File: src/rtl/alu_seq_pkg.sv
// alu_seq_pkg: op codes, ALUOp classes, FSM states and decode helpers shared by alu_seq_unit.
package alu_seq_pkg;
  localparam logic [3:0] OP_AND  = 4'b0000;
  localparam logic [3:0] OP_OR   = 4'b0001;
  localparam logic [3:0] OP_ADD  = 4'b0010;
  localparam logic [3:0] OP_SLL  = 4'b0011;
  localparam logic [3:0] OP_REM  = 4'b0100;
  localparam logic [3:0] OP_REMU = 4'b0101;
  localparam logic [3:0] OP_SUB  = 4'b0110;
  localparam logic [3:0] OP_SLT  = 4'b0111;
  localparam logic [3:0] OP_SRL  = 4'b1000;
  localparam logic [3:0] OP_SLTU = 4'b1001;
  localparam logic [3:0] OP_SRA  = 4'b1010;
  localparam logic [3:0] OP_XOR  = 4'b1100;
  localparam logic [3:0] OP_MUL  = 4'b1101;
  localparam logic [3:0] OP_DIV  = 4'b1110;
  localparam logic [3:0] OP_DIVU = 4'b1111;
  localparam logic [2:0] ALUOP_ADD = 3'b000;
  localparam logic [2:0] ALUOP_SUB = 3'b001;
  localparam logic [2:0] ALUOP_R   = 3'b010;
  localparam logic [2:0] ALUOP_I   = 3'b011;
  typedef enum logic [1:0] {S_IDLE, S_MUL, S_DIV, S_DONE} state_e;
  function automatic logic [3:0] base_op(input logic [2:0] f3);
    case (f3)
      3'b000:  return OP_ADD;
      3'b001:  return OP_SLL;
      3'b010:  return OP_SLT;
      3'b011:  return OP_SLTU;
      3'b100:  return OP_XOR;
      3'b101:  return OP_SRL;
      3'b110:  return OP_OR;
      default: return OP_AND;
    endcase
  endfunction
  function automatic logic [3:0] mdu_op(input logic [2:0] f3);
    return f3 == 3'b000 ? OP_MUL : f3 == 3'b100 ? OP_DIV : f3 == 3'b101 ? OP_DIVU :
           f3 == 3'b110 ? OP_REM : OP_REMU;
  endfunction
endpackage

File: src/rtl/alu_seq_divider.sv
// alu_seq_divider: restoring radix-2 unsigned divider, one quotient bit per cycle over XLEN cycles.
module alu_seq_divider
  import alu_seq_pkg::*;
#(
  parameter int XLEN = 32
) (
  input  logic            clk,
  input  logic            rst,
  input  logic            start,
  input  logic [XLEN-1:0] a,
  input  logic [XLEN-1:0] b,
  output logic            busy,
  output logic            done,
  output logic [XLEN-1:0] q,
  output logic [XLEN-1:0] r
);
  localparam int CW = $clog2(XLEN);
  logic [XLEN-1:0] quo, rem;
  logic [CW-1:0] cnt;
  logic [XLEN:0] sh, diff;
  assign sh = {rem, quo[XLEN-1]};
  assign diff = sh - {1'b0, b};
  // q/r are the values after the current step, so the final step is visible as done rises
  assign q = {quo[XLEN-2:0], !diff[XLEN]};
  assign r = diff[XLEN] ? sh[XLEN-1:0] : diff[XLEN-1:0];
  assign done = busy && cnt == '0;
  always_ff @(posedge clk) begin
    if (rst) begin
      busy <= 1'b0;
      cnt <= '0;
      quo <= '0;
      rem <= '0;
    end else if (start) begin
      busy <= 1'b1;
      cnt <= CW'(XLEN - 1);
      quo <= a;
      rem <= '0;
    end else if (busy) begin
      busy <= !done;
      cnt <= cnt - 1'b1;
      quo <= q;
      rem <= r;
    end
  end
endmodule

File: src/rtl/alu_seq_unit.sv
// alu_seq_unit: ALU decode/execute behind valid/ready; multi-cycle MUL/DIV/REM only with `ALU_SEQ_MDU_EN.
module alu_seq_unit
  import alu_seq_pkg::*;
#(
  parameter int XLEN = 32
) (
  input  logic            clk,
  input  logic            reset,
  input  logic            in_valid,
  output logic            in_ready,
  input  logic [2:0]      alu_op,
  input  logic [6:0]      funct7,
  input  logic [2:0]      funct3,
  input  logic [XLEN-1:0] op_a,
  input  logic [XLEN-1:0] op_b,
  output logic            out_valid,
  input  logic            out_ready,
  output logic [XLEN-1:0] result,
  output logic            zero,
  output logic            illegal,
  output logic [3:0]      operation
);
  localparam int SHW = $clog2(XLEN);
  state_e state, state_n, acc_st;
  logic [3:0] dop;
  logic dill, acc;
  logic [XLEN-1:0] alu_y, y;
  logic [SHW-1:0] sh;
  assign sh = op_b[SHW-1:0];
  assign in_ready = !reset && (state == S_IDLE || (state == S_DONE && out_ready));
  assign acc = in_valid && in_ready;
  assign out_valid = state == S_DONE;
  always_comb begin
    dop = OP_ADD;
    dill = 1'b0;
    case (alu_op)
      ALUOP_ADD: dop = OP_ADD;
      ALUOP_SUB: dop = OP_SUB;
      ALUOP_R: begin
        if (funct7 == 7'b0000000) dop = base_op(funct3);
        else if (funct7 == 7'b0100000 && funct3 == 3'b000) dop = OP_SUB;
        else if (funct7 == 7'b0100000 && funct3 == 3'b101) dop = OP_SRA;
`ifdef ALU_SEQ_MDU_EN
        else if (funct7 == 7'b0000001 && (funct3 == 3'b000 || funct3[2])) dop = mdu_op(funct3);
`endif
        else dill = 1'b1;
      end
      ALUOP_I: begin
        dop = (funct3 == 3'b101 && funct7[5]) ? OP_SRA : base_op(funct3);
        dill = funct3[1:0] == 2'b01 && (funct7 & 7'b1011111) != 7'b0;
      end
      default: dill = 1'b1;
    endcase
  end
  always_comb begin
    case (dop)
      OP_AND:  alu_y = op_a & op_b;
      OP_OR:   alu_y = op_a | op_b;
      OP_ADD:  alu_y = op_a + op_b;
      OP_SUB:  alu_y = op_a - op_b;
      OP_XOR:  alu_y = op_a ^ op_b;
      OP_SLL:  alu_y = op_a << sh;
      OP_SRL:  alu_y = op_a >> sh;
      OP_SRA:  alu_y = $signed(op_a) >>> sh;
      OP_SLT:  alu_y = XLEN'($signed(op_a) < $signed(op_b));
      OP_SLTU: alu_y = XLEN'(op_a < op_b);
      default: alu_y = '0;
    endcase
  end
`ifdef ALU_SEQ_MDU_EN
  logic [XLEN-1:0] ma, mb, da, db, dq, dr, sp_y, mdu_y;
  logic sgn, is_rem, is_div, bz, ovf, div_sp, neg_q, neg_r, rem_sel, dv_busy, dv_done, go_mul, go_div;
  assign sgn = dop == OP_DIV || dop == OP_REM;
  assign is_rem = dop == OP_REM || dop == OP_REMU;
  assign is_div = sgn || dop == OP_DIVU || dop == OP_REMU;
  assign bz = op_b == '0;
  assign ovf = sgn && op_a == {1'b1, {(XLEN-1){1'b0}}} && &op_b;
  // divide-by-zero and signed overflow resolve in one cycle without the divider
  assign div_sp = is_div && (bz || ovf);
  assign sp_y = bz ? (is_rem ? op_a : '1) : (is_rem ? '0 : op_a);
  assign go_mul = !dill && dop == OP_MUL;
  assign go_div = !dill && is_div && !div_sp;
  assign acc_st = go_mul ? S_MUL : go_div ? S_DIV : S_DONE;
  assign da = (sgn && op_a[XLEN-1]) ? -op_a : op_a;
  assign db = (sgn && op_b[XLEN-1]) ? -op_b : op_b;
  assign y = dill ? '0 : div_sp ? sp_y : alu_y;
  assign mdu_y = state == S_MUL ? ma * mb : rem_sel ? (neg_r ? -dr : dr) : (neg_q ? -dq : dq);
  always_ff @(posedge clk) begin
    if (acc) begin
      ma <= op_a;
      mb <= op_b;
      neg_q <= sgn && (op_a[XLEN-1] ^ op_b[XLEN-1]);
      neg_r <= sgn && op_a[XLEN-1];
      rem_sel <= is_rem;
    end
  end
  alu_seq_divider #(.XLEN(XLEN)) u_div (
    .clk(clk), .rst(reset), .start(acc && go_div), .a(da), .b(db),
    .busy(dv_busy), .done(dv_done), .q(dq), .r(dr)
  );
`else
  assign acc_st = S_DONE;
  assign y = dill ? '0 : alu_y;
`endif
  always_ff @(posedge clk) state <= reset ? S_IDLE : state_n;
  always_comb begin
    state_n = state;
    case (state)
      S_IDLE, S_DONE: state_n = acc ? acc_st : (state == S_DONE && out_ready) ? S_IDLE : state;
`ifdef ALU_SEQ_MDU_EN
      S_MUL: state_n = S_DONE;
      S_DIV: state_n = dv_done ? S_DONE : dv_busy ? S_DIV : S_IDLE;
`endif
      default: state_n = S_IDLE;
    endcase
  end
  always_ff @(posedge clk) begin
    if (reset) begin
      result <= '0;
      zero <= 1'b1;
      illegal <= 1'b0;
      operation <= OP_AND;
    end else if (acc) begin
      result <= y;
      zero <= (y == '0);
      illegal <= dill;
      operation <= dill ? OP_AND : dop;
`ifdef ALU_SEQ_MDU_EN
    end else if (state == S_MUL || dv_done) begin
      result <= mdu_y;
      zero <= (mdu_y == '0);
`endif
    end
  end
endmodule

File: config.mk
export PLATFORM = asap7
export DESIGN_NAME = alu_seq_unit
export DESIGN_NICKNAME = d
export VERILOG_FILES = /design/src/rtl/alu_seq_pkg.sv /design/src/rtl/alu_seq_divider.sv /design/src/rtl/alu_seq_unit.sv
export SDC_FILE = /design/constraint.sdc
export NUM_CORES = 1
export LEC_CHECK = 0
export ABC_AREA = 0
export BUFFER_PORTS_ARGS = -buffer_cell BUFx4_ASAP7_75t_R
export CAP_MARGIN = 0
export CORE_UTILIZATION = 45
export CORNER = TC
export CTS_BUF_LIST = BUFx8_ASAP7_75t_R
export DETAILED_ROUTE_END_ITERATION = 10
export PLACE_DENSITY = 0.73
export SYNTH_ARGS = -nofsm -noshare
export SYNTH_HDL_FRONTEND = slang
export SYNTH_HIERARCHICAL = 1
export SYNTH_MINIMUM_KEEP_SIZE = 0
export SYNTH_SLANG_ARGS = --single-unit
File: constraint.sdc
# times in ps, capacitances in fF
create_clock -name clk -period 760 [get_ports clk]
set_input_delay 0 -clock clk [delete_from_list [all_inputs] [get_ports clk]]
set_output_delay 0 -clock clk [all_outputs]
set_load 10 [all_outputs]
* Word-level counts from Yosys, hierarchy flattened
Cells that the tools add are included. W data, S select, Z words.
Cells by class: add/subtract/negate cells 2, mux-type cells 15, equality and inequality tests 21, shift-type cells 3, reductions and logical operators 20, magnitude comparators 2, bitwise logic cells 4
Operators with widths (count):
- $pmux W32 S10 | 1
- $lt A32 B32 Y1 | 2
- $add A32 B32 Y32 | 1
- $and A32 B32 Y32 | 1
- $logic_not A32 Y1 | 1
- $mux W32 | 1
- $or A32 B32 Y32 | 1
- $shl A32 B5 Y32 | 1
- $shr A32 B5 Y32 | 1
- $sshr A32 B5 Y32 | 1
- $sub A32 B32 Y32 | 1
- $xor A32 B32 Y32 | 1
- $pmux W4 S7 | 1
- $mux W4 | 5
- $eq A4 B4 Y1 const B | 4
- $eq A3 B2 Y1 const B | 4
- $pmux W4 S3 | 1
- $eq A3 B3 Y1 const B | 3
- $eq A4 B2 Y1 const B | 2
- $eq A4 B3 Y1 const B | 2
- $eq A7 B6 Y1 const B | 1
- $logic_and A1 B1 Y1 | 7
- $logic_not A7 Y1 | 1
- $reduce_bool A7 Y1 | 1
- other kinds (15) | 22
Word-level totals: input port bits 81, output and inout port bits 40, logic and storage cells 72, register bits 40

* Longest topological paths before layout
Gate-level depths: netlist of the first run.
depth after elaboration 10, depth in mapped cells 22

* Worst setup path before layout of the first run
Ideal clock, no wire load.
kind input-to-reg, start point input port op_b[0], end point register zero, setup time 20.4 ps, arrival time 617.5 ps, buffers on the path 5, stages 19, setup slack 122.1 ps, cells stage by stage BUFx2 > BUFx2 > BUFx2 > BUFx2 > BUFx2 > AND2x2 > FAx1 > MAJx2 > OA21x2 > AO221x1 > AOI211x1 > OR3x1 > AO33x2 > AND5x1 > AND5x1 > AND5x1 > AND5x1 > AND4x1 > AO32x2
Between the ends: word-level cells in the longest chain between the ends 4
Ends and longest elaborated chain:
- start, declared | line alu_seq_unit.sv:15 | input logic [XLEN-1:0] op_b,
- $sub A32 B32 Y32 (tied with other cells) | line alu_seq_unit.sv:60 | OP_SUB: alu_y = op_a - op_b;
- $pmux W32 S10 * | line alu_seq_unit.sv:56 | case (dop)
- $mux W32 * | line alu_seq_unit.sv:103 | assign y = dill ? '0 : alu_y;
- $logic_not A32 Y1 * | line alu_seq_unit.sv:125 | zero <= (y == '0);
- end signal, assigned | line alu_seq_unit.sv:125
- end, declared | line alu_seq_unit.sv:19 | output logic zero,
Every way passes the cells marked *; elsewhere a longest branch is shown, timed or not. A chain may end at the register's enable or synchronous reset.

* Final worst setup path of the first run
start point input port op_a[2], end point register zero
Between the ends: word-level cells in the longest chain between the ends 4
Ends and longest elaborated chain:
- start, declared | line alu_seq_unit.sv:14 | input logic [XLEN-1:0] op_a,
- $sub A32 B32 Y32 (tied with other cells) | line alu_seq_unit.sv:60
- $pmux W32 S10 * | line alu_seq_unit.sv:56
- $mux W32 * | line alu_seq_unit.sv:103
- $logic_not A32 Y1 * | line alu_seq_unit.sv:125
Marked as above.

==> flow_summary.toml, run 1 <==
[placed_design]
dp_hpwl_um = 4920
place_congestion = 0.686
pre_cts_slack_ps = 115
portBuffers = 120
placedCellCount = 1800
place_area_um2 = 185

[power]
p_per_area_nw_per_um2 = 2330
cellLeakagePower_nw = 157
finalPower_w = 0.000433
vdd_drop_max_mv = 1.11

[grt]
grt_first_pass_wirelength_um = 8680
grt_overflow = 0
grt_max_degree = 69
grt_pass1_vias = 14800
track_usage_pct = 14.4

[drt]
detail-route-antenna-nets = 0
drt-wirelength-per-cell_um = 3.37
vias = 17700
dr.pass1.iters = 6
drc = 0
drt-vias-per-instance = 9.79
drtIter0Drc = 558
wl_um = 6100

[sta]
finalSetupViolCount = 0
fin_skew_ps = 2.38
period_minus_slack_ps = 604
fmax_mhz = 1660
slew_headroom_pct = 32.4
final.setup.tns_ps = 0
post-route-period-util_pct = 79.5
rsz0062_at_grt = "false"
report.final.slew_viol_count = 0
tightest_slew_ps = 216
hold_violations = 0
setup_ws_ps = 156

[floorplanning]
die_x_um = 21.9
start_util_pct = 45.5
pin_count = 121
die-area_um2 = 480
fp.dieH_um = 21.9
std_cell_rows = 73
coreArea_um2 = 392

[clock_network]
cts_htree_levels = 2
clk_path_buf_depth = 2
clock-sinks = 39
worstSkewPairLatency_ps = 47
path_clk_slew_ps = 14
cts_buffers = 5
cts_tree = "built"
cts-root-buf = "BUFx8"
post-cts-setup-buffers = 0

[layout]
syn_to_final_growth_pct = 4.29
layout_common_cells = "176 x AO21x1, 138 x AND2x2, 130 x INVx1"
drive_above_1_share_pct = 44.8
fin_cells = 1812
final_common_cell = "AO21x1"
n_antenna_cell = 0
final_cell_area_um2 = 186
fin_nets = 1749

[setup_path]
r2r_start = "state[0]"
slowest_stage = "OA21x2"
cp_cell_sequence = "BUFx4 > INVx1 > AO221x1 > AO31x2 > AO21x1 > AOI21x1 > AO21x1 > AOI211x1 > OA21x2 > OR4x1 > AND3x1 > MAJx2 > FAx1 > OR3x1 > AND4x1 > OA211x2 > OA21x2 > AND4x1 > AO21x1 > AND4x1 > AO32x2"
cp-end-kind = "flip-flop"
r2r_slack_ps = 385
criticalPathCategory = "primary input to flip-flop"
worstPathMaxFanout = 8
worstRegToRegCells = 9
startpoint_type = "primary input"
critPathRequiredTime_ps = 795
critical_path_arrival_ps = 639
worst_path_largest_cell_delay_ps = 42
reg2reg_to = "zero"

[synthesis]
synth_cell_types = 51
syn_area_um2 = 178
synth_top_area_share_pct = 8.68
netlist_instances = 1663
yosys-top-cells-area = "AO21x1 8.7%, OA211x2 8.2%, AND2x2 6.8%"
synth_warnings = 32
syn_nets = 1747
synth-seq-cells = 39
yosysSeqAreaShare_pct = 6.38
synth.largest_area_cell = "AO21x1"
syn_avg_cell_area_um2 = 0.107

[min_path]
hp-start = "reset"
min_to = "operation[2]"
hold_path_class = "primary input to flip-flop"
hold_depth = 4

[run]
drv_cap = 0

[run_status]
status = "finished, final reports clean"
[state kept, by name, summed over array words and instances (netlist names)]
register and flops:
illegal 1, operation 4, state 1, zero 1
result 32
[cell usage after synthesis, drive strengths merged]
cell,number
AO32,16
AOI22,10
OA33,2
NOR2,45
AO222,2
INV,128
AND5,10
BUF,146
OR3,102
OA221,3
AO221,30
OA222,8
NOR3,4
OR5,8
OA21,110
NAND2,93
OA31,3
XNOR2,39
OA22,14
AO33,1
AO211,7
AND2,139
OAI21,26
AOI21,32
FA,3
AO22,20
AOI211,24
MAJ,52
XOR2,29
OA211,126
AND3,52
AOI221,16
DFFHQN,39
OR4,27
OAI22,38
AND4,22
NAND3,4
OR2,48
AO21,177
AO31,8
[layer usage]
layer  global-route usage, %  wire, µm  up-vias
M1                         -         -     6169
M2                      32.7      1860     9325
M3                      28.7      2880     1993
M4                      4.93      1110      240
M5                      3.63       244       10
M6                         0         8        2
M7                         0         0        -
[worst max-delay path, delay by kind of cell]
| family | cells | cell delay [ps] |
|---|---|---|
| buffers and inverters | 2 | 61 |
| AND/OR/NAND/NOR | 6 | 174 |
| AO/OA/AOI/OAI | 11 | 340 |
| adder cells (fa/ha/maj) | 2 | 56 |
[kinds of logic (layout without fill, tap and decap cells)]
family	after synthesis	count (layout)	share of synthesized area (%)
buf+inv	274	277	9.68
simple gates	554	554	28.4
fa+ha+maj	55	55	4.17
compound gates	673	673	45.2
xor+xnor	68	68	6.12
flops	39	39	6.38
[through the flow]
stage / hold slack (ps) / util (%)
after floorplan: 10.4 / -
after global placement: 27.6 / 47.1
after detailed placement: 27.6 / 47.1
after CTS: 3.60 / 47.5
final: 4.42 / 47.5
after global routing: 5.55 / 47.5
[area by class of cell]
class	count	area, µm²
Fill cell	2090	206
Clock inverter	3	0.146
Tap cell	146	4.26
Timing Repair Buffer	141	14.0
Multi-Input combinational cell	1350	150
Clock buffer	5	0.875
Inverter	128	5.60
Sequential cell	39	11.4
[power by group]
| part | internal, W | switching (W) | total, W |
|---|---|---|---|
| clock | 0.0000232 | 0.0000197 | 0.0000429 |
| sequential | 0.0000666 | 0.00000255 | 0.0000691 |
| combinational | 0.000143 | 0.000178 | 0.000321 |
| total | 0.000233 | 0.000201 | 0.000433 |
[worst max path at each step]
stage                      end     from  cells past startpoint  slack [ps]
final                     zero  op_a[2]                     21         156
after global placement    zero  op_a[2]                     21         124
after detailed placement  zero  op_a[2]                     21         115
after global routing      zero  op_a[2]                     21         154
after floorplan           zero  op_b[0]                     19         122
after CTS                 zero  op_a[2]                     21         170
[timing repair]
action | CTS | global route
resized for setup | 0 | 0
endpoints found under the setup margin | 0 | 0
hold buffers | 4 | 0
endpoints found under the hold margin | 5 | 0
(Power assumes the default switching activity.)
==> inputs of run 2 (changes only) <==
clock period = 560 ps   (was 760 ps; I/O delays follow)
==> flow_summary.toml, run 2 (synthesized netlist as in run 1, its figures left out) <==
[run_status]
status = "finished, final reports clean"

[drt]
drtIter0Drc = 618
drc = 0
drt-vias-per-instance = 9.30
vias = 18300
detail-route-antenna-nets = 0
dr.pass1.iters = 5
drt-wirelength-per-cell_um = 3.12
wl_um = 6130

[clock_network]
post-cts-setup-buffers = 0
cts_buffers = 5
clock-sinks = 39
worstSkewPairLatency_ps = 48
cts-root-buf = "BUFx8"
cts_htree_levels = 2
path_clk_slew_ps = 15
cts_hold_buffers = 4
cts_tree = "built"
cts-resized-gates = 0
clk_path_buf_depth = 2

[grt]
m4_usage_pct = 5.37
grt_pass1_vias = 15500
track_usage_pct = 14.6
grt_overflow = 0
use_m2_pct = 32.7
grt_first_pass_wirelength_um = 8850
grt_max_degree = 73
m3_usage_pct = 29.6
busiest_layer = "M2"

[layout]
syn_to_final_growth_pct = 12.6
fin_nets = 1902
final_cell_area_um2 = 201
layout_common_cells = "176 x AO21x1, 156 x BUFx3, 136 x AND2x2"
final_common_cell = "AO21x1"
fin_cells = 1965
regMostFlops = "result"
n_antenna_cell = 0
largest_register_ffs = 32
reg.largest.list = "result: 32 flops, operation: 4 flops"
drive_above_1_share_pct = 49.8

[setup_path]
reg2reg_to = "zero"
criticalPathCategory = "primary input to flip-flop"
critPathRequiredTime_ps = 595
r2r_start = "state[0]"
cp-end-kind = "flip-flop"
worstPathMaxFanout = 3
endpoint = "zero"
startpoint_type = "primary input"
r2r_slack_ps = 187
critical_path_arrival_ps = 569
worstRegToRegCells = 9
cp-startpoint = "op_b[4]"

[sta]
final.setup.tns_ps = 0
fmax_mhz = 1870
fin_skew_ps = 2.30
slew_headroom_pct = 33.9
finalSetupViolCount = 0
post-route-period-util_pct = 95.5
rsz0062_at_grt = "false"
period_minus_slack_ps = 535
report.final.slew_viol_count = 0
fin_hold_ws_ps = 4.72
hold_violations = 0
tightest_slew_ps = 211

[floorplanning]
pin_count = 121
start_util_pct = 45.5
coreArea_um2 = 392
die_x_um = 21.9
std_cell_rows = 73
die-area_um2 = 480
fp.dieH_um = 21.9

[min_path]
hold_path_class = "primary input to flip-flop"

[placed_design]
placedCellCount = 1953
dp_hpwl_um = 5070
place_congestion = 0.680
portBuffers = 120
place_area_um2 = 199

[power]
p_per_area_nw_per_um2 = 3120
cellLeakagePower_nw = 179
vdd_drop_max_mv = 2.18

[run]
drv_cap = 0
-- run 2: layout make-up --
| cell class | count | area (µm²) |
|---|---|---|
| multi-input cells | 1350 | 150 |
| well taps | 146 | 4.26 |
| inverters | 128 | 5.67 |
| clock inverters | 3 | 0.190 |
| flip-flops and latches | 39 | 11.4 |
| clock buffers | 5 | 0.875 |
| fillers | 2114 | 191 |
| repair buffers | 294 | 28.3 |
-- run 2: stage by stage --
step / util, % / setup WS, ps / power (W)
final: 51.3 / 25.4 / 0.000627
after global routing: 51.3 / 8.90 / 0.000640
after CTS: 51.3 / 29.3 / 0.000619
after global placement: 50.9 / -22.2 / 0.000556
after detailed placement: 50.9 / -25.6 / 0.000559
after floorplan: - / -3.10 / 0.000455
-- run 2: worst min path at each step --
stage	startpoint	to	slack (ps)	depth (start not counted)
floorplan	in_valid	illegal	10	1
global placement	reset	operation[3]	27	2
detailed placement	reset	operation[1]	28	2
CTS	reset	operation[2]	4	4
global route	in_valid	illegal	5	3
finish	reset	operation[2]	5	4
-- run 2: power breakdown --
part	internal [W]	switching, W	total (W)
registers	0.0000903	0.00000326	0.0000935
clock network	0.0000321	0.0000285	0.0000607
logic	0.000224	0.000248	0.000473
-- run 2: critical path: stages --
cell and delay, ps:
BUFx4 24, XOR2x2 28, AO221x1 33, AO31x2 24, AO21x1 31, AOI21x1 22, AO21x1 27, AOI211x1 28
OA21x2 32, OR4x1 36, AND3x1 19, MAJx2 29, FAx1 26, OR3x1 23, AND4x1 27, OA211x2 27
OA21x2 25, AND4x1 32, AO21x1 19, AND4x1 27, AO32x2 27
-- run 2: routing by layer --
metal  up-vias  routed length (µm)
M5           6                 221
M1        6475                   -
M3        1951                2910
M7           -                   0
M4         250                1100
M2        9591                1900
M6           2                   6
==> inputs of run 3 (changes only) <==
RECOVER_POWER = 50   (was default)
==> flow_summary.toml, run 3 (synthesized netlist as in run 1, its figures left out) <==
[drt]
drt-vias-per-instance = 9.31
drtIter0Drc = 616
drt-wirelength-per-cell_um = 3.12
dr.pass1.iters = 4
vias = 18300
detail-route-antenna-nets = 0
drc = 0
wl_m2_um = 1920
wl_um = 6130
dr_wl_m3_um = 2910
wl_m4_um = 1080

[clock_network]
cts_tree = "built"
path_clk_slew_ps = 15
cts_buffers = 5
cts-root-buf = "BUFx8"
clk_path_buf_depth = 2
clock-sinks = 39
worstSkewPairLatency_ps = 48
cts_htree_levels = 2

[placed_design]
place_congestion = 0.680
dp_hpwl_um = 5070
portBuffers = 120
place_area_um2 = 199

[sta]
tightest_slew_ps = 211
report.final.slew_viol_count = 0
finalSetupViolCount = 0
post-route-period-util_pct = 95.6
fin_skew_ps = 2.31
hold_violations = 0
rsz0062_at_grt = "false"
period_minus_slack_ps = 536
slew_headroom_pct = 34.1
fmax_mhz = 1870

[setup_path]
startpoint_type = "primary input"
critPathRequiredTime_ps = 595
cp-end-kind = "flip-flop"
reg2reg_to = "zero"
critical_path_arrival_ps = 570
cp-startpoint = "op_b[4]"
crit_family = "compound AO/OA/AOI/OAI gates"
r2r_start = "state[0]"
path_buf_inv = 1
endpoint = "zero"
worstRegToRegCells = 9
r2r_slack_ps = 187
path_depth = 21
worst_path_largest_cell_delay_ps = 36
slowest_stage = "OR4x1"
cp_cell_sequence = "BUFx4 > XOR2x2 > AO221x1 > AO31x2 > AO21x1 > AOI21x1 > AO21x1 > AOI211x1 > OA21x2 > OR4x1 > AND3x1 > MAJx2 > FAx1 > OR3x1 > AND4x1 > OA211x2 > OA21x2 > AND4x1 > AO21x1 > AND4x1 > AO32x2"
worstPathMaxFanout = 3
criticalPathCategory = "primary input to flip-flop"

[floorplanning]
fp.dieH_um = 21.9
std_cell_rows = 73
coreArea_um2 = 392
die-area_um2 = 480
die_x_um = 21.9
start_util_pct = 45.5
pin_count = 121

[layout]
syn_to_final_growth_pct = 12.0
reg.largest.list = "result: 32 flops, operation: 4 flops"
drive_above_1_share_pct = 49.8
fill_cells = 2132
final_common_cell = "AO21x1"
final_cell_area_um2 = 200
n_antenna_cell = 0
largest_register_ffs = 32
regMostFlops = "result"
fin_util_pct = 51.0
layout_common_cells = "176 x AO21x1, 156 x BUFx3, 136 x AND2x2"
fin_nets = 1902

[power]
p_per_area_nw_per_um2 = 3130
cellLeakagePower_nw = 176
finalPower_w = 0.000624
vdd_drop_max_mv = 2.16

[min_path]
hold_path_class = "primary input to flip-flop"

[run_status]
status = "finished, final reports clean"

[grt]
grt_overflow = 0
track_usage_pct = 14.6
grt_max_degree = 73
grt_first_pass_wirelength_um = 8850
grt_pass1_vias = 15500

[run]
drv_cap = 0
-- run 3: cell type report --
cell class                      count  area [µm²]  share of cell area (%)
Clock buffer                        5       0.875                   0.438
Multi-Input combinational cell   1350         150                    75.2
Clock inverter                      3       0.190                  0.0949
Inverter                          128        5.67                    2.84
Timing Repair Buffer              294        27.2                    13.6
Tap cell                          146        4.26                    2.13
Sequential cell                    39        11.4                    5.70
-- run 3: routing by layer --
layer	track usage (%)	up-vias	part of all wire [%]
M7	0.0234	-	0
M6	0.104	2	0.082
M5	3.16	6	3.5
M4	5.37	236	18
M3	29.6	1929	47
M2	32.7	9640	31
M1	-	6475	-
-- run 3: what timing repair did --
action,in CTS,in global routing
hold endpoints to repair,5,0
setup buffers,0,0
resized for setup,0,0
hold buffers,4,0
-- run 3: power breakdown --
group          leakage (nW)  switching [W]  internal [W]
clock                  1.37      0.0000283     0.0000321
combinational           166       0.000248      0.000221
sequential             8.64     0.00000326     0.0000903
-- run 3: worst min-delay path by stage --
stage	slack, ps	end	cells after the start	startpoint
floorplan	10	illegal	1	in_valid
global placement	27	operation[3]	2	reset
detailed placement	28	operation[1]	2	reset
CTS	4	operation[2]	4	reset
global route	5	illegal	3	in_valid
finish	5	operation[2]	4	reset
-- run 3: per-stage QoR --
stage	std cells	worst slack, ps	setup TNS (ps)	hold WS (ps)
after CTS	1965	29.3	0	3.71
after global placement	1953	-22.2	-22.2	27.4
after global routing	1965	8.90	0	4.81
after floorplan	1663	-3.10	-3.10	10.4
after detailed placement	1953	-25.6	-25.6	27.8
final	1965	24.4	0	4.73
-- run 3: worst reg2reg max path, stage delays in order, from the launching register on --
cell	delay [ps]
DFFHQNx1	58
NOR2x1	21
NOR2x1	27
AND2x4	33
AND5x1	42
AND5x1	43
AND5x1	42
AND5x1	37
AND4x1	30
AO32x2	27
